This design was run with modified .lib files in place of the original ASAP7 PDK's. Gate delays, capacitances and power were changed (see the excerpt below), so these are not the results of the original ASAP7. The PDK's .lef, .gds and wire RC files are unchanged.

`src/rtl/output_port_arbiter_pkg.sv`:
```
// Shared router definitions: port count, flit width, port index names,
// flit type and the output arbiter state encoding.
package output_port_arbiter_pkg;
  localparam int PORTS = 5;
  localparam int PL    = 8;
  localparam int PTR_W = $clog2(PORTS);

  localparam int NORTH = 0;
  localparam int EAST  = 1;
  localparam int SOUTH = 2;
  localparam int WEST  = 3;
  localparam int LOCAL = 4;

  typedef logic [PL-1:0] flit_t;

  typedef enum logic {IDLE, GRANT} arb_state_t;
endpackage

```
`src/rtl/output_port_arbiter_if.sv`:
```
// Handshake bundle between the input queues, the output arbiter and the
// downstream link.
//   req_valid/req_data : queue heads (non-empty flag, head flit)
//   req_take           : per-queue pop strobe
//   out_data/out_valid : registered output slot; out_ready accepts it
//   grant_valid/id     : current grant status
// master = arbiter side, slave = queues + downstream side.
interface output_port_arbiter_if;
  import output_port_arbiter_pkg::*;

  logic [PORTS-1:0]             req_valid;
  flit_t [PORTS-1:0]            req_data;
  logic [PORTS-1:0]             req_take;
  flit_t                        out_data;
  logic                         out_valid;
  logic                         out_ready;
  logic                         grant_valid;
  logic [PTR_W-1:0]             grant_id;

  modport master (
    input  req_valid, req_data, out_ready,
    output req_take, out_data, out_valid, grant_valid, grant_id
  );

  modport slave (
    output req_valid, req_data, out_ready,
    input  req_take, out_data, out_valid, grant_valid, grant_id
  );
endinterface

```
`src/rtl/output_port_arbiter_rr_pick.sv`:
```
// Rotating-priority first-one finder (combinational).
//   req   : request vector, N bits
//   start : index with highest priority; search wraps modulo N
//   found : any request set
//   idx   : first set index at or after start (0 when none)
module output_port_arbiter_rr_pick #(
  parameter int N = 5,
  parameter int W = $clog2(N)
) (
  input  logic [N-1:0] req,
  input  logic [W-1:0] start,
  output logic         found,
  output logic [W-1:0] idx
);
  int j;

  always_comb begin
    found = 1'b0;
    idx   = '0;
    j     = 0;
    for (int i = 0; i < N; i++) begin
      j = (int'(start) + i) % N;
      if (!found && req[j]) begin
        found = 1'b1;
        idx   = W'(j);
      end
    end
  end
endmodule

```
`src/rtl/output_port_arbiter.sv`:
```
// Round-robin output port arbiter: grants one input queue at a time and
// moves up to MAX_BURST flits from it into a registered output slot.
//   clk, rst_n : clock, async active-low reset
//   bus        : queue heads / pop strobes, output slot, grant status
module output_port_arbiter
  import output_port_arbiter_pkg::*;
#(
  parameter int MAX_BURST = 4
) (
  input  logic                   clk,
  input  logic                   rst_n,
  output_port_arbiter_if.master  bus
);
  localparam int BC_W = $clog2(MAX_BURST + 1);

  arb_state_t       state, state_nxt;
  logic [PTR_W-1:0] rr_ptr, grant_id_q, pick_idx, ptr_inc;
  logic [BC_W-1:0]  burst_cnt;
  logic             pick_found, grant_valid_q, out_valid_q;
  flit_t            out_data_q;
  logic             gnt_req, slot_free, at_limit, release_g, take;

  output_port_arbiter_rr_pick #(.N(PORTS), .W(PTR_W)) u_pick (
    .req   (bus.req_valid),
    .start (rr_ptr),
    .found (pick_found),
    .idx   (pick_idx)
  );

  assign gnt_req   = bus.req_valid[grant_id_q];
  assign slot_free = ~out_valid_q | bus.out_ready;
  assign at_limit  = (burst_cnt == BC_W'(MAX_BURST));
  // Pointer wraps at PORTS, not at 2^PTR_W.
  assign ptr_inc   = (grant_id_q == PTR_W'(PORTS - 1)) ? '0 : grant_id_q + 1'b1;

  always_comb begin
    state_nxt = state;
    release_g = 1'b0;
    take      = 1'b0;
    case (state)
      IDLE:  if (pick_found) state_nxt = GRANT;
      GRANT: begin
        // Release wins over take, so an empty grantee is never popped.
        if (!gnt_req || at_limit) begin
          release_g = 1'b1;
          state_nxt = IDLE;
        end else begin
          take = slot_free;
        end
      end
      default: state_nxt = IDLE;
    endcase
  end

  // Pop strobe is gated by rst_n so nothing is popped while held in reset.
  for (genvar p = 0; p < PORTS; p++) begin : g_take
    assign bus.req_take[p] = rst_n & take & (grant_id_q == PTR_W'(p));
  end

  always_ff @(posedge clk or negedge rst_n) begin
    if (!rst_n) begin
      state         <= IDLE;
      rr_ptr        <= '0;
      burst_cnt     <= '0;
      grant_id_q    <= '0;
      grant_valid_q <= 1'b0;
      out_valid_q   <= 1'b0;
      out_data_q    <= '0;
    end else begin
      state <= state_nxt;
      if (state == IDLE && pick_found) begin
        grant_id_q    <= pick_idx;
        grant_valid_q <= 1'b1;
        burst_cnt     <= '0;
      end
      if (release_g) begin
        grant_id_q    <= '0;
        grant_valid_q <= 1'b0;
        rr_ptr        <= ptr_inc;
      end
      if (take) begin
        out_data_q  <= bus.req_data[grant_id_q];
        out_valid_q <= 1'b1;
        burst_cnt   <= burst_cnt + 1'b1;
      end else if (bus.out_ready) begin
        out_valid_q <= 1'b0;
      end
    end
  end

  assign bus.out_data    = out_data_q;
  assign bus.out_valid   = out_valid_q;
  assign bus.grant_valid = grant_valid_q;
  assign bus.grant_id    = grant_id_q;
endmodule

```
`src/flat_wrapper.sv`:
```
// flat-port wrapper written by rule: the top's interface ports become plain ports
module output_port_arbiter_flat import output_port_arbiter_pkg::*;
#(
  parameter int MAX_BURST = 4
)
  (clk, rst_n, bus_req_valid, bus_req_data, bus_out_ready, bus_req_take, bus_out_data, bus_out_valid, bus_grant_valid, bus_grant_id);
  output_port_arbiter_if bus_i ();
  input  logic clk;
  input  logic rst_n;
  input wire logic [$bits(bus_i.req_valid)-1:0] bus_req_valid;
  input wire logic [$bits(bus_i.req_data)-1:0] bus_req_data;
  input wire logic [$bits(bus_i.out_ready)-1:0] bus_out_ready;
  output wire logic [$bits(bus_i.req_take)-1:0] bus_req_take;
  output wire logic [$bits(bus_i.out_data)-1:0] bus_out_data;
  output wire logic [$bits(bus_i.out_valid)-1:0] bus_out_valid;
  output wire logic [$bits(bus_i.grant_valid)-1:0] bus_grant_valid;
  output wire logic [$bits(bus_i.grant_id)-1:0] bus_grant_id;
  assign bus_i.req_valid = bus_req_valid;
  assign bus_i.req_data = bus_req_data;
  assign bus_i.out_ready = bus_out_ready;
  assign bus_req_take = bus_i.req_take;
  assign bus_out_data = bus_i.out_data;
  assign bus_out_valid = bus_i.out_valid;
  assign bus_grant_valid = bus_i.grant_valid;
  assign bus_grant_id = bus_i.grant_id;
  output_port_arbiter #(.MAX_BURST(MAX_BURST)) u_core (.clk(clk), .rst_n(rst_n), .bus(bus_i));
endmodule
```
`config.mk`:
```
export PLATFORM = asap7
export DESIGN_NAME = output_port_arbiter_flat
export DESIGN_NICKNAME = d
export VERILOG_FILES = /design/src/rtl/output_port_arbiter_pkg.sv /design/src/rtl/output_port_arbiter_if.sv /design/src/rtl/output_port_arbiter_rr_pick.sv /design/src/rtl/output_port_arbiter.sv /design/src/flat_wrapper.sv
export SDC_FILE = /design/constraint.sdc
export NUM_CORES = 1
export LEC_CHECK = 0
export BUFFER_PORTS_ARGS = -buffer_cell BUFx2_ASAP7_75t_R
export CAP_MARGIN = 40
export CORE_MARGIN = 1
export CORE_UTILIZATION = 50
export CORNER = TC
export CTS_CLUSTER_DIAMETER = 8
export DETAILED_ROUTE_END_ITERATION = 8
export HOLD_SLACK_MARGIN = 5.0
export PLACE_DENSITY = 0.88
export SLEW_MARGIN = 20
export SYNTH_ARGS = -nofsm -noshare
export SYNTH_HDL_FRONTEND = slang
export SYNTH_SLANG_ARGS = --single-unit
export TC_NLDM_LIB_FILES = /design/modified/asap7sc7p5t_AO_RVT_TT_nldm_211120.lib /design/modified/asap7sc7p5t_INVBUF_RVT_TT_nldm_220122.lib /design/modified/asap7sc7p5t_OA_RVT_TT_nldm_211120.lib /design/modified/asap7sc7p5t_SIMPLE_RVT_TT_nldm_211120.lib /design/modified/asap7sc7p5t_SEQ_RVT_TT_nldm_220123.lib
```
`constraint.sdc`:
```
# times in ps, capacitances in fF
create_clock -name clk -period 260 [get_ports clk]
set_input_delay 13 -clock clk [delete_from_list [all_inputs] [get_ports clk]]
set_output_delay 13 -clock clk [all_outputs]
set_load 0.5 [all_outputs]
```
`asap7_excerpts/config.mk`:
```
# Some lines of asap7/config.mk
# The design's config.mk overrides what is set with ?=.
export DONT_USE_CELLS          = *x1p*_ASAP7* *xp*_ASAP7*
export DONT_USE_CELLS          += SDF* ICG*
export IO_PLACER_H             ?= M4
export IO_PLACER_V             ?= M5
export MIN_ROUTING_LAYER       ?= M2
export MIN_CLK_ROUTING_LAYER   ?= M4
export MAX_ROUTING_LAYER       ?= M7
```
`asap7_excerpts/tech.lef`:
```
# Some lines of asap7/lef/asap7_tech_1x_201209.lef
LAYER M2
  TYPE ROUTING ;
  DIRECTION HORIZONTAL ;
  WIDTH 0.018 ;
  PITCH 0.045 0.036 ;
END M2
LAYER M3
  TYPE ROUTING ;
  DIRECTION VERTICAL ;
  PITCH 0.036 ;
  WIDTH 0.018 ;
END M3
LAYER M4
  TYPE ROUTING ;
  DIRECTION HORIZONTAL ;
  PITCH 0.048 ;
  WIDTH 0.024 ;
END M4
LAYER M5
  TYPE ROUTING ;
  DIRECTION VERTICAL ;
  PITCH 0.048 ;
  WIDTH 0.024 ;
END M5
LAYER M6
  TYPE ROUTING ;
  DIRECTION HORIZONTAL ;
  PITCH 0.064 ;
  WIDTH 0.032 ;
END M6
LAYER M7
  TYPE ROUTING ;
  DIRECTION VERTICAL ;
  PITCH 0.064 ;
  WIDTH 0.032 ;
  TYPE ROUTING ;
  DIRECTION VERTICAL ;
END M7
# Some lines of asap7/lef/asap7sc7p5t_28_R_1x_220121a.lef
SITE asap7sc7p5t
  CLASS CORE ;
  SIZE 0.054 BY 0.270 ;
END asap7sc7p5t
```
`asap7_excerpts/setRC.tcl`:
```
# Some lines of asap7/setRC.tcl
# kohm/um and fF/um, for estimates until the routed wires are extracted.
set_layer_rc -layer M2 -resistance 4.62311E-02 -capacitance 1.84542E-01
set_layer_rc -layer M3 -resistance 3.63251E-02 -capacitance 1.53955E-01
set_layer_rc -layer M4 -resistance 2.03083E-02 -capacitance 1.89434E-01
set_layer_rc -layer M5 -resistance 1.93005E-02 -capacitance 1.71593E-01
set_layer_rc -layer M6 -resistance 1.18619E-02 -capacitance 1.76146E-01
set_layer_rc -layer M7 -resistance 1.25311E-02 -capacitance 1.47030E-01
set_wire_rc -signal -resistance 3.23151E-02 -capacitance 1.73323E-01
set_wire_rc -clock -resistance 5.13971E-02 -capacitance 1.44549E-01
```
`asap7_excerpts/modified/cells.lib`:
```
/* Modified .lib (not the original ASAP7 values) */
/* An excerpt, not the whole library; the values are the modified ones that the flow read. It holds,
   for a selection of cell families, the type with the most instances after synthesis of the first
   run. Some cells of the worst setup path after synthesis of the first run are included. Delay
   tables are given for some arcs of that path, cut to the rows and columns near its slews and
   loads. Of an arc's conditions, only those that set its delay on the path are kept. Further tables
   are examples, with their first few index points only. Units and nominal conditions, the same in
   each file, are given once. Other cells, attributes and tables are omitted. */
/* /design/modified/asap7sc7p5t_AO_RVT_TT_nldm_211120.lib (modified) */
library (asap7sc7p5t_AO_RVT_TT_nldm_211120) {
  delay_model : table_lookup;
  capacitive_load_unit (1,ff);
  leakage_power_unit : "1pW";
  time_unit : "1ps";
  voltage_unit : "1V";
  nom_voltage : 0.7;
  lu_table_template (delay_template_7x7_x1) {
    variable_1 : input_net_transition;
    variable_2 : total_output_net_capacitance;
  }
  power_lut_template (power_template_7x7_x1) {
    variable_1 : input_transition_time;
    variable_2 : total_output_net_capacitance;
  }
  cell (AO21x1_ASAP7_75t_R) {
    area : 0.08748;
    leakage_power () {
      value : 237.813;
    }
    pin (Y) {
      direction : output;
      function : "(A1 * A2) + (B)";
      internal_power () {
        related_pin : "B";
        when : "(!A1 * !A2)";
        rise_power (power_template_7x7_x1) {
          index_1 ("5, 10");
          index_2 ("0.72, 1.44, 2.88");
          values ( \
            "0.0697397, 0.0725369, 0.074827", \
            "0.0668693, 0.0695085, 0.0718828" \
          );
        }
      }
    }
    pin (A1) {
      direction : input;
      capacitance : 0.583826;
    }
    pin (A2) {
      direction : input;
      capacitance : 0.598521;
    }
    pin (B) {
      direction : input;
      capacitance : 0.599274;
    }
  }
  cell (AO21x2_ASAP7_75t_R) {
    area : 0.10206;
    pin (Y) {
      direction : output;
      function : "(A1 * A2) + (B)";
      timing () {
        related_pin : "A2";
        timing_sense : positive_unate;
        timing_type : combinational;
        cell_rise (delay_template_7x7_x1) {
          index_1 ("10, 20");
          index_2 ("2.88, 5.76");
          values ( \
            "23.2164, 29.0007", \
            "26.0164, 31.7828" \
          );
        }
      }
    }
    pin (A1) {
      direction : input;
      capacitance : 0.584156;
    }
    pin (A2) {
      direction : input;
      capacitance : 0.60039;
    }
    pin (B) {
      direction : input;
      capacitance : 0.601068;
    }
  }
  cell (AO32x1_ASAP7_75t_R) {
    area : 0.11664;
    pin (Y) {
      direction : output;
      function : "(A1 * A2 * A3) + (B1 * B2)";
      timing () {
        related_pin : "A3";
        timing_sense : positive_unate;
        timing_type : combinational;
        when : "(A1 * A2 * B1 * !B2)";
        cell_fall (delay_template_7x7_x1) {
          index_1 ("5, 10, 20");
          index_2 ("0.72, 1.44");
          values ( \
            "27.1613, 30.3015", \
            "28.4413, 31.5703", \
            "30.8674, 34.0041" \
          );
        }
      }
    }
    pin (A1) {
      direction : input;
      capacitance : 0.527519;
    }
    pin (A2) {
      direction : input;
      capacitance : 0.437716;
    }
    pin (A3) {
      direction : input;
      capacitance : 0.488593;
    }
    pin (B1) {
      direction : input;
      capacitance : 0.465204;
    }
    pin (B2) {
      direction : input;
      capacitance : 0.42119;
    }
  }
}
/* /design/modified/asap7sc7p5t_INVBUF_RVT_TT_nldm_220122.lib (modified) */
library (asap7sc7p5t_INVBUF_RVT_TT_nldm_211120) {
  lu_table_template (delay_template_7x7_x1) {
    variable_1 : input_net_transition;
    variable_2 : total_output_net_capacitance;
  }
  cell (BUFx2_ASAP7_75t_R) {
    area : 0.0729;
    leakage_power () {
      value : 219.646;
    }
    pin (Y) {
      direction : output;
      function : "A";
      timing () {
        related_pin : "A";
        timing_sense : positive_unate;
        timing_type : combinational;
        cell_rise (delay_template_7x7_x1) {
          index_1 ("5, 10, 20");
          index_2 ("1.44, 2.88, 5.76");
          values ( \
            "13.3685, 15.9859, 20.7024", \
            "14.7718, 17.3342, 22.1371", \
            "17.322, 19.9017, 24.5974" \
          );
        }
      }
    }
    pin (A) {
      direction : input;
      capacitance : 0.603735;
    }
  }
  cell (INVx1_ASAP7_75t_R) {
    area : 0.04374;
    leakage_power () {
      value : 89.0163;
    }
    pin (Y) {
      direction : output;
      function : "!A";
    }
    pin (A) {
      direction : input;
      capacitance : 0.737714;
    }
  }
  cell (INVx3_ASAP7_75t_R) {
    area : 0.0729;
    pin (Y) {
      direction : output;
      function : "!A";
      timing () {
        related_pin : "A";
        timing_sense : negative_unate;
        timing_type : combinational;
        cell_rise (delay_template_7x7_x1) {
          index_1 ("20, 40, 80");
          index_2 ("1.44, 2.88, 5.76, 11.52");
          values ( \
            "8.57687, 11.0996, 15.04, 21.723", \
            "11.4146, 15.0326, 20.4199, 28.4251", \
            "15.3248, 20.3252, 27.7287, 38.849" \
          );
        }
      }
    }
    pin (A) {
      direction : input;
      capacitance : 2.10256;
    }
  }
}
/* /design/modified/asap7sc7p5t_OA_RVT_TT_nldm_211120.lib (modified) */
library (asap7sc7p5t_OA_RVT_TT_nldm_211120) {
  lu_table_template (delay_template_7x7_x1) {
    variable_1 : input_net_transition;
    variable_2 : total_output_net_capacitance;
  }
  cell (OA21x2_ASAP7_75t_R) {
    area : 0.10206;
    leakage_power () {
      value : 225.834;
    }
    pin (Y) {
      direction : output;
      function : "(A1 * B) + (A2 * B)";
      timing () {
        related_pin : "A2";
        timing_sense : positive_unate;
        timing_type : combinational;
        cell_fall (delay_template_7x7_x1) {
          index_1 ("5, 10, 20, 40");
          index_2 ("1.44, 2.88");
          values ( \
            "13.2998, 15.2336", \
            "14.0632, 16.0033", \
            "15.8275, 17.7669", \
            "19.1979, 21.1485" \
          );
        }
      }
    }
    pin (A1) {
      direction : input;
      capacitance : 0.576871;
    }
    pin (A2) {
      direction : input;
      capacitance : 0.608287;
    }
    pin (B) {
      direction : input;
      capacitance : 0.59556;
    }
  }
}
/* /design/modified/asap7sc7p5t_SIMPLE_RVT_TT_nldm_211120.lib (modified) */
library (asap7sc7p5t_SIMPLE_RVT_TT_nldm_211120) {
  lu_table_template (delay_template_7x7_x1) {
    variable_1 : input_net_transition;
    variable_2 : total_output_net_capacitance;
  }
  power_lut_template (power_template_7x7_x1) {
    variable_1 : input_transition_time;
    variable_2 : total_output_net_capacitance;
  }
  cell (AND2x2_ASAP7_75t_R) {
    area : 0.08748;
    leakage_power () {
      value : 292.083;
    }
    pin (Y) {
      direction : output;
      function : "(A * B)";
      timing () {
        related_pin : "A";
        timing_sense : positive_unate;
        timing_type : combinational;
        cell_rise (delay_template_7x7_x1) {
          index_1 ("5, 10, 20");
          index_2 ("1.44, 2.88, 5.76");
          values ( \
            "10.5957, 12.5495, 15.9441", \
            "11.2561, 13.2041, 16.6118", \
            "12.5149, 14.4595, 17.8585" \
          );
        }
      }
      internal_power () {
        related_pin : "B";
        rise_power (power_template_7x7_x1) {
          index_1 ("5, 10, 20");
          index_2 ("1.44, 2.88");
          values ( \
            "0.136576, 0.142759", \
            "0.133938, 0.140053", \
            "0.129186, 0.132735" \
          );
        }
      }
    }
    pin (A) {
      direction : input;
      capacitance : 0.43016;
    }
    pin (B) {
      direction : input;
      capacitance : 0.468427;
    }
  }
  cell (NAND2x1_ASAP7_75t_R) {
    area : 0.08748;
    leakage_power () {
      value : 106.746;
    }
    pin (Y) {
      direction : output;
      function : "(!A) + (!B)";
      timing () {
        related_pin : "A";
        timing_sense : negative_unate;
        timing_type : combinational;
        cell_rise (delay_template_7x7_x1) {
          index_1 ("5, 10");
          index_2 ("0.72, 1.44, 2.88");
          values ( \
            "6.84889, 8.80526, 12.621", \
            "7.98105, 10.0016, 13.8047" \
          );
        }
      }
    }
    pin (A) {
      direction : input;
      capacitance : 0.910968;
    }
    pin (B) {
      direction : input;
      capacitance : 0.911105;
    }
  }
  cell (NOR2x1_ASAP7_75t_R) {
    area : 0.08748;
    leakage_power () {
      value : 100.117;
    }
    pin (Y) {
      direction : output;
      function : "(!A * !B)";
      timing () {
        related_pin : "A";
        timing_sense : negative_unate;
        timing_type : combinational;
        cell_rise (delay_template_7x7_x1) {
          index_1 ("5, 10");
          index_2 ("0.72, 1.44, 2.88");
          values ( \
            "5.31779, 6.92535, 10.0923", \
            "6.17932, 7.79957, 10.9829" \
          );
        }
      }
    }
    pin (A) {
      direction : input;
      capacitance : 1.21165;
    }
    pin (B) {
      direction : input;
      capacitance : 1.23079;
    }
  }
  cell (OR2x2_ASAP7_75t_R) {
    area : 0.08748;
    leakage_power () {
      value : 292.863;
    }
    pin (Y) {
      direction : output;
      function : "(A) + (B)";
      timing () {
        related_pin : "A";
        timing_sense : positive_unate;
        timing_type : combinational;
        cell_rise (delay_template_7x7_x1) {
          index_1 ("5, 10, 20");
          index_2 ("1.44, 2.88");
          values ( \
            "9.90575, 11.712", \
            "10.8503, 12.665", \
            "12.6531, 14.4445" \
          );
        }
      }
    }
    pin (A) {
      direction : input;
      capacitance : 0.60806;
    }
    pin (B) {
      direction : input;
      capacitance : 0.624917;
    }
  }
  cell (TIEHIx1_ASAP7_75t_R) {
    area : 0.04374;
    leakage_power () {
      value : 1.58707;
    }
    pin (H) {
      direction : output;
      function : "1";
    }
  }
  cell (XOR2x2_ASAP7_75t_R) {
    area : 0.16038;
    leakage_power () {
      value : 248.867;
    }
    pin (Y) {
      direction : output;
      function : "(A * !B) + (!A * B)";
      timing () {
        related_pin : "A";
        timing_sense : positive_unate;
        timing_type : combinational;
        when : "!B";
        cell_rise (delay_template_7x7_x1) {
          index_1 ("5, 10");
          index_2 ("1.44, 2.88");
          values ( \
            "14.5583, 17.0273", \
            "15.3207, 17.788" \
          );
        }
      }
    }
    pin (A) {
      direction : input;
      capacitance : 0.939254;
    }
    pin (B) {
      direction : input;
      capacitance : 0.991472;
    }
  }
}
/* /design/modified/asap7sc7p5t_SEQ_RVT_TT_nldm_220123.lib (modified) */
library (asap7sc7p5t_SEQ_RVT_TT_nldm_220123) {
  lu_table_template (delay_template_7x7) {
    variable_1 : input_net_transition;
    variable_2 : total_output_net_capacitance;
  }
  power_lut_template (passive_power_template_7x1) {
    variable_1 : input_transition_time;
  }
  cell (DFFASRHQNx1_ASAP7_75t_R) {
    area : 0.37908;
    leakage_power () {
      value : 476.116;
    }
    pin (QN) {
      direction : output;
      function : "IQN";
      timing () {
        related_pin : "CLK";
        timing_sense : non_unate;
        timing_type : rising_edge;
        cell_fall (delay_template_7x7) {
          index_1 ("5, 10");
          index_2 ("2.88, 5.76");
          values ( \
            "35.6245, 42.742", \
            "36.5411, 43.6585" \
          );
        }
      }
    }
    pin (CLK) {
      direction : input;
      capacitance : 0.402722;
      internal_power () {
        when : "(!D * !RESETN * !SETN * !QN)";
        rise_power (passive_power_template_7x1) {
          index_1 ("5, 10, 20");
          values ( \
            "0.18424, 0.182235, 0.178867" \
          );
        }
      }
    }
    pin (D) {
      direction : input;
      capacitance : 0.488661;
    }
    pin (RESETN) {
      direction : input;
      capacitance : 0.643617;
    }
    pin (SETN) {
      direction : input;
      capacitance : 0.939122;
    }
    ff (IQN,IQNN) {
      clear : "!SETN";
      clocked_on : "CLK";
      next_state : "!D";
      preset : "!RESETN";
    }
  }
}
```
# results with the modified .lib
**After elaboration in Yosys (flattened, before gate mapping)**

Cells that the tools add are included.

- Latch bits: 0
- Output and inout port bits: 18
- Memories: 0
- Bits in writable memories: 0
- Memory bits (read-only): 0
- Bits of input ports: 48
- Register bits after elaboration: 20
- Word-level logic and storage cells: 98

- Multiplexer cells: 45
- Bitwise logic cells: 9
- Reductions and logical operators: 15
- Order comparisons: 6
- Shifts and indexed selects: 0
- Divide/modulo/power cells: 5
- $mul: 0
- Equal/unequal tests: 5
- Add/subtract/negate cells: 6

Operator list:

| cell | count |
|---|---|
| 32-bit by 5-bit < comparator with 1-bit output, second input constant | 5 |
| 32-bit by 4-bit modulo with 32-bit output, second input constant | 4 |
| 4-bit by 4-bit modulo with 32-bit output, second input constant | 1 |
| 3-bit 2-to-1 mux | 10 |
| 1-bit 2-to-1 mux | 26 |
| 8-bit binary-select mux with 3-bit select | 1 |
| 1-bit binary-select mux with 3-bit select | 6 |
| 3-bit by 2-bit adder with 4-bit output, second input constant | 2 |
| 8-bit 2-to-1 mux | 1 |
| 3-bit by 1-bit adder with 3-bit output, second input constant | 2 |
| 1-bit bitwise AND | 6 |
| 3-bit by 2-bit equality test with 1-bit output, second input constant | 2 |
| 3-bit equality test, second input constant | 2 |
| 2-bit nonzero test | 3 |
| 1-bit logical AND | 5 |
| 1-bit logical NOT | 5 |
| 3-bit by 1-bit adder with 4-bit output, second input constant | 1 |
| 3-bit by 3-bit adder with 4-bit output, second input constant | 1 |
| 3-bit by 4-bit < comparator with 1-bit output, second input constant | 1 |
| 3-bit by 1-bit equality test with 1-bit output, second input constant | 1 |
| 3-bit logical NOT | 1 |
| 1-bit NOT | 2 |
| 1-bit one-hot mux with 2 select lines | 1 |
| 1-bit logical OR | 1 |
| 1-bit bitwise OR | 1 |

**Logic depth before layout (Yosys ltp)**

Gate-level depths: netlist of the first run.

- Depth in word-level cells: 20
- Gate-level depth with buffers: 10
- Gate-level depth less buffers: 8

**Hierarchy**

From an unflattened synthesis of the first run, not the netlist that was laid out.

- Cell total of the unflattened synthesis: 301
- Area, all modules: 34.219 um^2

By module, submodules not included:

| module | seq. area each (um^2) | area an instance (um^2) | instances | cells each |
|---|---|---|---|---|
| output_port_arbiter | 7.582 | 22.337 | 1 | 187 |
| output_port_arbiter_rr_pick | 0.000 | 11.883 | 1 | 114 |

**Worst setup path after synthesis of the first run**

No wires, ideal clock.

- Path type: flip-flop to flip-flop
- From: reg u_core.rr_ptr[2]
- To: reg u_core.grant_id_q[0] (netlist: u_core.bus.grant_id[0])
- Data arrival time: 224.0 ps
- Data required time: 256.1 ps
- Clock period less this slack: 227.9 ps
- Library setup time: 3.9 ps
- Cell stages (with the launch flop): 9
- Path buffers: 0
- Path slack: 32.1 ps
- Cell sequence: DFFASRHQNx1 INVx3 AO21x2 AOI211x1 AO32x1 AO21x1 AO32x1 AO221x1 OA21x2

- Cells in the longest elaborated chain, start to end: 19
- Elaborated cells between the ends (all ways): 46
- Classes of those cells: add/sub: 4; div: 5; mux: 27; reduce/logical: 10

Ends and longest elaborated chain:

| element | RTL line | RTL |
|---|---|---|
| start, declared | output_port_arbiter.sv:17 | `logic [PTR_W-1:0] rr_ptr, grant_id_q, pick_idx, ptr_inc;` |
| start signal, assigned | output_port_arbiter.sv:79 | `rr_ptr <= ptr_inc;` |
| branches (longest 19 deep; another with 32-bit by 4-bit modulo with 32-bit output) | - |  |
| end signal, assigned | output_port_arbiter.sv:72 | `grant_id_q <= pick_idx;` |
| end, declared | output_port_arbiter.sv:17 |  |

Parallel ways; which one is timed is not known. The select of a mux whose other input is x is not followed.
A chain may end at the register's enable or synchronous reset.

**Final worst setup path of the first run**

Ends and elaborated chain as after synthesis.

**Cells and area after synthesis of the first run, for the excerpt's cell types**

Cells by type:

| cell type | count | area of all instances (um^2) |
|---|---|---|
| AO21x1 | 40 | 3.499 |
| AND2x2 | 36 | 3.149 |
| INVx1 | 21 | 0.919 |
| DFFASRHQNx1 | 20 | 7.582 |
| OA21x2 | 17 | 1.735 |
| BUFx2 | 16 | 1.166 |
| NAND2x1 | 11 | 0.962 |
| NOR2x1 | 9 | 0.787 |
| OR2x2 | 7 | 0.612 |
| AO32x1 | 5 | 0.583 |
| XOR2x2 | 2 | 0.321 |
| INVx3 | 2 | 0.146 |
| AO21x2 | 1 | 0.102 |
| TIEHIx1 | 1 | 0.044 |
| other types (17) | 81 | 9.710 |
| total | 269 | 31.318 |

**Slew, load and delay along the worst setup path after synthesis of the first run**

No wires, ideal clock.

- Path type: flip-flop to flip-flop
- Clock arrival at the launching flip-flop: 0.0 ps

Arc by arc:

| cell type | timing arc | transitions | slew at the input (ps) | fanout | load (fF) | cell delay (ps) |
|---|---|---|---|---|---|---|
| DFFASRHQNx1 | CLK -> QN | rise -> fall | 0.0 | 5 | 4.11 | 37.8 |
| INVx3 | A -> Y | fall -> rise | 24.4 | 6 | 3.70 | 13.2 |
| AO21x2 | A2 -> Y | rise -> rise | 15.1 | 4 | 3.39 | 25.7 |
| AOI211x1 | A2 -> Y | rise -> fall | 18.4 | 2 | 1.44 | 21.1 |
| AO32x1 | B2 -> Y | fall -> fall | 27.7 | 4 | 2.31 | 38.9 |
| AO21x1 | A2 -> Y | fall -> fall | 20.2 | 1 | 0.48 | 20.4 |
| AO32x1 | A3 -> Y | fall -> fall | 7.6 | 1 | 0.51 | 26.9 |
| AO221x1 | C -> Y | fall -> fall | 9.7 | 1 | 0.61 | 27.2 |
| OA21x2 | A2 -> Y | fall -> fall | 10.7 | 1 | 0.49 | 12.9 |

- Data arrival time: 224.0 ps
- Data required time: 256.1 ps
- Path slack: 32.1 ps

# results with the modified .lib
==> results by group, run 1 <==
Setup path
  – Data arrival, critical path: 283 ps
  – Startpoint types: flop
  – CP endpoint kind: flop
  – Crit Path Class: reg -> reg
  – Worst EP required: 295 ps
  – Crit path max fanout: 9

STA
  – Worst slew pin tran: 106 ps
  – Final hold viol count: 0
  – Final setup vio count: 0
  – Slew Limit Fails: 0
  – RSZ-0062 raised after global routing: no
  – Setup_tns: 0 ps
  – Slew Limit Headroom: 66.8%
  – Final Worst Setup Slack: 11.1 ps
  – Clock Skew: 2.52 ps
  – Final period util: 95.7%
  – Min Clock Period, post-route: 249 ps
  – Peak Freq: 4020 MHz

CTS
  – CTS tree: built
  – CTS clock-pin slew for the worst setup and hold paths: 23 ps
  – Clock tree root buffer cell: BUFx2
  – CTS Buffer Depth: 2
  – Post-CTS Setup Inserts: 0
  – Num CTS Buffers: 3
  – Worst skew pair latency: 35 ps
  – H-Tree Depth: 1
  – CTS sink count: 20

Die
  – Core Region: 61.7 um^2
  – Die ar.: 98.3 um^2
  – Die Height: 9.91 um
  – Die Wd: 9.91 um
  – Std-Cell Rows: 29
  – Initial core utilization: 50.7%
  – I/O pins: 66

Layout
  – Diode count: 0
  – Share of cells above drive strength 1: 45.7%
  – Final cell count without fillers: 408
  – Most common cell after layout, fill and taps aside: BUFx2
  – Reg area: 7.58 um^2
  – Most frequent cells in the layout: 71 x BUFx2, 40 x AO21x1, 36 x AND2x2
  – Area grow syn2layout: 23.2%
  – Multi-input gate area: 21.1 um^2
  – Nets@finish: 400
  – # fillers: 331

Status
  – Status: completed

Power and ir drop
  – Combinational share of power: 80.6%
  – Leakage power figure: 47.1 nW
  – Power density cells: 25900 nW/um^2
  – Power Total: 0.999 mW
  – Sw Ratio: 51.9%
  – Psw: 0.519 mW
  – Max IR drop VDD: 6.10 mV
  – Int Power: 0.480 mW
  – Clock group share of total power: 3.7%
  – Flop pwr share: 15.7%

Route
  – Detailed Routing Iterations Pass 1: 4
  – Wirelength, routed: 751 um
  – DRC Markers: 0
  – 1st-iter DRT viols: 62
  – Vias: 2920
  – DR vias/cell: 7.16
  – Routed WL per cell: 1.84 um
  – Routed Antenna Nets: 0

Placement
  – Final HPWL DP: 602 um
  – Placed instance count: 402
  – Port Buffers: 65
  – Pre-CTS WS: 13.8 ps
  – Final GP Congestion: 0.560

Global routing
  – M3 usage: 18.4%
  – Grt total ovfl: 0
  – Vias in the first global route: 2565
  – GRT Total Usage: 9.19%
  – M2 usage: 20.6%
  – M4 track demand over resource: 2.11%
  – Grt peak-use layer: M2
  – Largest net degree at the start of global routing: 26
  – First-pass GRT wire length: 1.19 mm

Synth
  – Avg Inst Size Synth: 0.116 um^2
  – Yosys top cell area share: 24.2%
  – Ys Warns: 1
  – Synth unique cells: 31
  – Ranking of synthesized cells by area: DFFASRHQNx1 24%, AO21x1 11%, AND2x2 10%
  – Post-synth design cell area: 31.3 um^2
  – FF+latch count, synth: 20
  – Yosys top cell by area: DFFASRHQNx1
  – Post-Synthesis Cells: 269
  – Seq/Total Area, Yosys: 24.2%

Run
  – Max Cap Violations: 0

Min path
  – Type of the worst min-delay path: in -> async
[state kept, by name, indices dropped and copies added, names as in the netlist]
signal and flops:
u_core.bus.grant_valid 1, u_core.state 1, u_core.rr_ptr 3, u_core.burst_cnt 3, u_core.bus.out_data 8, u_core.bus.grant_id 3, u_core.bus.out_valid 1
[path summary, 6_finish.rpt]
check / cells after the start / slack (ps) / end / from
max: 8 / 11 / u_core.bus.grant_id[0] / u_core.rr_ptr[2]
min: 2 / 5 / u_core.bus.out_data[4] / rst_n
max reg2reg: 8 / 11 / u_core.bus.grant_id[0] / u_core.rr_ptr[2]
min reg2reg: 1 / 29 / u_core.bus.grant_valid / u_core.bus.grant_valid
max in group asynchronous: 2 / 236 / u_core.rr_ptr[1] / rst_n
min in group clk: 4 / 11 / u_core.bus.out_valid / bus_out_ready
[cell families (layout without fill, tap and decap cells)]
| kind of cell | after synthesis | count (layout) | synth area share (%) |
|---|---|---|---|
| AOI/OAI and AO/OA | 111 | 111 | 40.2 |
| and+or+nand+nor | 91 | 91 | 26.0 |
| DFF | 20 | 20 | 24.2 |
| other | 1 | 20 | 0.140 |
| xor gates and xnor gates | 2 | 2 | 1.02 |
| buffers and inverters | 44 | 106 | 8.43 |
[layout make-up]
class,instances,share of cell area (%)
inverter,24,2.91
clock buffer,3,0.567
timing repair buffer,79,15.6
tie,20,2.27
multi-input combinational,204,54.6
sequential,20,19.7
tap,58,4.38
[synth_stat cells (all sizes together)]
master and count:
AND4 6, AOI21 7, OAI21 9, AO32 5
OR3 7, AO211 1, NOR2 9, AOI211 3
OR4 4, BUF 20, AND5 1, OAI22 1
OA211 7, AND3 10, INV 24, TIEHI 1
AND2 36, AO31 2, OA21 17, OR2 7
AO221 13, OA22 2, DFFASRHQN 20, AOI22 3
NAND2 11, XOR2 2, AO21 41
[metal layers]
layer | vias to the layer above | routed length (um) | share of wire [%]
M7 | - | 0 | 0
M6 | 0 | 0 | 0
M5 | 2 | 57 | 7.6
M4 | 58 | 79 | 11
M3 | 230 | 355 | 47
M2 | 1520 | 258 | 34
M1 | 1110 | - | -
[critical path, stage by stage, from the launching register on]
cell	delay, ps
DFFASRHQNx1	45
INVx3	19
AO21x2	29
AOI211x1	23
AO32x1	41
AO21x1	22
AO32x1	28
AO221x1	28
OA21x2	13
[power groups by stage]
| stage | sequential, mW | combinational (mW) | clock, mW |
|---|---|---|---|
| 2_1_floorplan | 0.143 | 0.685 | 0 |
| 3_3_place_gp | 0.157 | 0.786 | 0 |
| 3_5_place_dp | 0.158 | 0.797 | 0 |
| 4_1_cts | 0.157 | 0.799 | 0.0380 |
| 5_1_grt | 0.160 | 0.839 | 0.0411 |
| 6_report | 0.156 | 0.806 | 0.0371 |
[timing repair]
action / CTS / global route
hold endpoints to repair: 21 / 0
resized for setup: 0 / 0
setup endpoints to repair: 0 / 0
hold buffers: 3 / 0
[metrics by stage]
step	utilization, %	cell area [um^2]	hold WS [ps]
global route	62.5	38.6	5.49
detailed placement	61.8	38.1	25.3
finish	62.5	38.6	4.95
global placement	61.8	38.1	24.9
floorplan	-	32.1	1.78
CTS	62.5	38.6	6.03
(Power assumes the default switching activity.)
==> inputs of run 2 (changes only) <==
- GPL_TIMING_DRIVEN: unset -> 0
# results with the modified .lib
==> results by group, run 2 (synthesis gave the netlist of run 1 again) <==
Status
  – Status: completed

Power and ir drop
  – Leakage power figure: 47.9 nW (+1.7%)
  – Power density cells: 25800 nW/um^2 (-0.35%)
  – Power Total: 1.01 mW (+1.2%)
  – Max IR drop VDD: 5.38 mV (-12%)

Die
  – Die Wd: 9.91 um (unchanged)
  – Die Height: 9.91 um (unchanged)
  – Std-Cell Rows: 29 (unchanged)
  – Die ar.: 98.3 um^2 (unchanged)
  – Core Region: 61.7 um^2 (unchanged)
  – I/O pins: 66 (unchanged)
  – Initial core utilization: 50.7% (unchanged)

STA
  – Min Clock Period, post-route: 254 ps (+5.04 ps)
  – Final Worst Setup Slack: 6.06 ps (-5.04 ps)
  – Peak Freq: 3940 MHz (-2.0%)
  – Final hold viol count: 0 (unchanged)
  – Final setup vio count: 0 (unchanged)
  – Final period util: 97.7% (+1.9 points)
  – Slew Limit Headroom: 77.9% (+11 points)
  – Minimum hold slack: 4.34 ps (-0.613 ps)
  – Worst slew pin tran: 70.9 ps (-35.3 ps)
  – Setup_tns: 0 ps (unchanged)
  – Slew Limit Fails: 0 (unchanged)
  – RSZ-0062 raised after global routing: no
  – Clock Skew: 3.25 ps (+0.724 ps)

Global routing
  – Grt peak-use layer: M2
  – Largest net degree at the start of global routing: 26 (unchanged)
  – GRT Total Usage: 8.72% (-0.47 points)
  – Grt total ovfl: 0 (unchanged)
  – M2 usage: 19.5% (-1.2 points)
  – M3 usage: 17.9% (-0.51 points)
  – M4 track demand over resource: 1.99% (-0.12 points)
  – Vias in the first global route: 2635 (+2.7%)
  – First-pass GRT wire length: 1.15 mm (-2.7%)

Route
  – Vias: 2903 (-0.58%)
  – Detailed Routing Iterations Pass 1: 4 (unchanged)
  – Routed Antenna Nets: 0 (unchanged)
  – DRT M2 WL: 236 um (-8.5%)
  – Wirelength, routed: 715 um (-4.8%)
  – DRC Markers: 0 (unchanged)
  – Routed WL per cell: 1.71 um (-7.3%)
  – DR vias/cell: 6.93 (-3.2%)
  – Routed wl M3: 340 um (-4.2%)
  – M4 WL: 89 um (+13%)
  – 1st-iter DRT viols: 118 (+90%)

CTS
  – CTS tree: built
  – CTS clock-pin slew for the worst setup and hold paths: 26 ps (+3 ps)
  – Num CTS Buffers: 3 (unchanged)
  – Clock tree root buffer cell: BUFx2
  – H-Tree Depth: 1 (unchanged)
  – Worst skew pair latency: 35 ps (about the same)
  – CTS sink count: 20 (unchanged)
  – CTS Buffer Depth: 2 (unchanged)

Layout
  – Final cell count without fillers: 419 (+2.7%)
  – Most common cell after layout, fill and taps aside: BUFx2
  – Share of cells above drive strength 1: 47.4% (+1.7 points)
  – Design area: 39.2 um^2 (+1.6%)
  – Area grow syn2layout: 25.1%
  – Diode count: 0 (unchanged)
  – Nets@finish: 410 (+2.5%)
  – # fillers: 316 (-4.5%)
  – Most frequent cells in the layout: 85 x BUFx2, 40 x AO21x1, 36 x AND2x2
  – Final core utilization: 63.5% (+0.99 points)
  – Max reg flops: 8 (unchanged)

Placement
  – Final GP Congestion: 0.582 (+3.9%)
  – Placed Area: 38.5 um^2 (+0.96%)
  – Final HPWL DP: 584 um (-3.0%)
  – Placed instance count: 410 (+2.0%)
  – Port Buffers: 64 (-1.5%)
  – Pre-CTS WS: 17.4 ps (+3.65 ps)

Setup path
  – CP endpoint kind: output port
  – Crit Path Class: reg -> out
  – Worst EP required: 247 ps (-48 ps)
  – Reg2reg setup slack: 12 ps (about the same)
  – Reg2Reg Depth: 9 (+1)
  – R2R Path Start: u_core.rr_ptr[1]
  – Data arrival, critical path: 241 ps (-43 ps)
  – Crit path max fanout: 10 (+1)
  – Startpoint types: flop
  – R2R Path End: u_core.bus.grant_id[2]

Run
  – Max Cap Violations: 0 (unchanged)

Min path
  – Type of the worst min-delay path: in -> async
[run 2: cell count changes in the layout (fill, tap and decap cells not counted)]
cell / before / now
BUFx2: 71 / 85
BUFx3: 9 / 7
BUFx6f: 2 / 0
INVx2: 1 / 2
[run 2: worst max-delay path, stage by stage (launching register included)]
cell         delay (ps)
DFFASRHQNx1          31
BUFx2                24
NAND2x1               7
OA211x2              19
OR3x1                20
AO211x2              30
NOR2x1               16
BUFx3                23
AND4x1               19
BUFx2                14
[run 2: power by group]
group / internal [mW] / leakage, nW / switching (mW) / total, mW
Sequential: 0.109 / 5.78 / 0.0376 / 0.147
Clock: 0.0133 / 0.418 / 0.0267 / 0.0400
Combinational: 0.369 / 41.7 / 0.456 / 0.825
[run 2: layout make-up]
class | count | area, um^2 | share of cell area, %
multi-input cells | 204 | 21.1 | 53.7
repair buffers | 69 | 5.06 | 12.9
clock buffers | 3 | 0.219 | 0.558
clock inverters | 1 | 0.0583 | 0.149
tie cells | 20 | 0.875 | 2.23
flip-flops and latches | 20 | 7.58 | 19.3
plain buffers | 20 | 1.53 | 3.91
well taps | 58 | 1.69 | 4.32
inverters | 24 | 1.12 | 2.86
[run 2: repair_timing]
action | in CTS | in global routing
gates resized for setup | 0 | 1
endpoints found under the setup margin | 0 | 1
setup buffers | 0 | 2
hold endpoints to repair | 21 | 0
hold buffers | 3 | 0
[run 2: layer usage]
layer / vias up / share of wire (%)
M1: 1131 / -
M2: 1452 / 33
M3: 265 / 48
M4: 55 / 12
M5: 0 / 6.7
M6: 0 / 0
M7: - / 0
[run 2: how the worst max path moves through the flow]
stage,startpoint,to,slack [ps],depth (start not counted)
2_1_floorplan,u_core.rr_ptr[2],u_core.bus.grant_id[0],32,8
3_3_place_gp,u_core.rr_ptr[2],u_core.bus.grant_id[0],17,8
3_5_place_dp,u_core.rr_ptr[2],u_core.bus.grant_id[0],17,8
4_1_cts,u_core.bus.grant_id[0],bus_req_take[3],6,8
5_1_grt,u_core.bus.grant_id[1],bus_req_take[3],0.4,9
6_report,u_core.bus.grant_id[1],bus_req_take[3],6,9
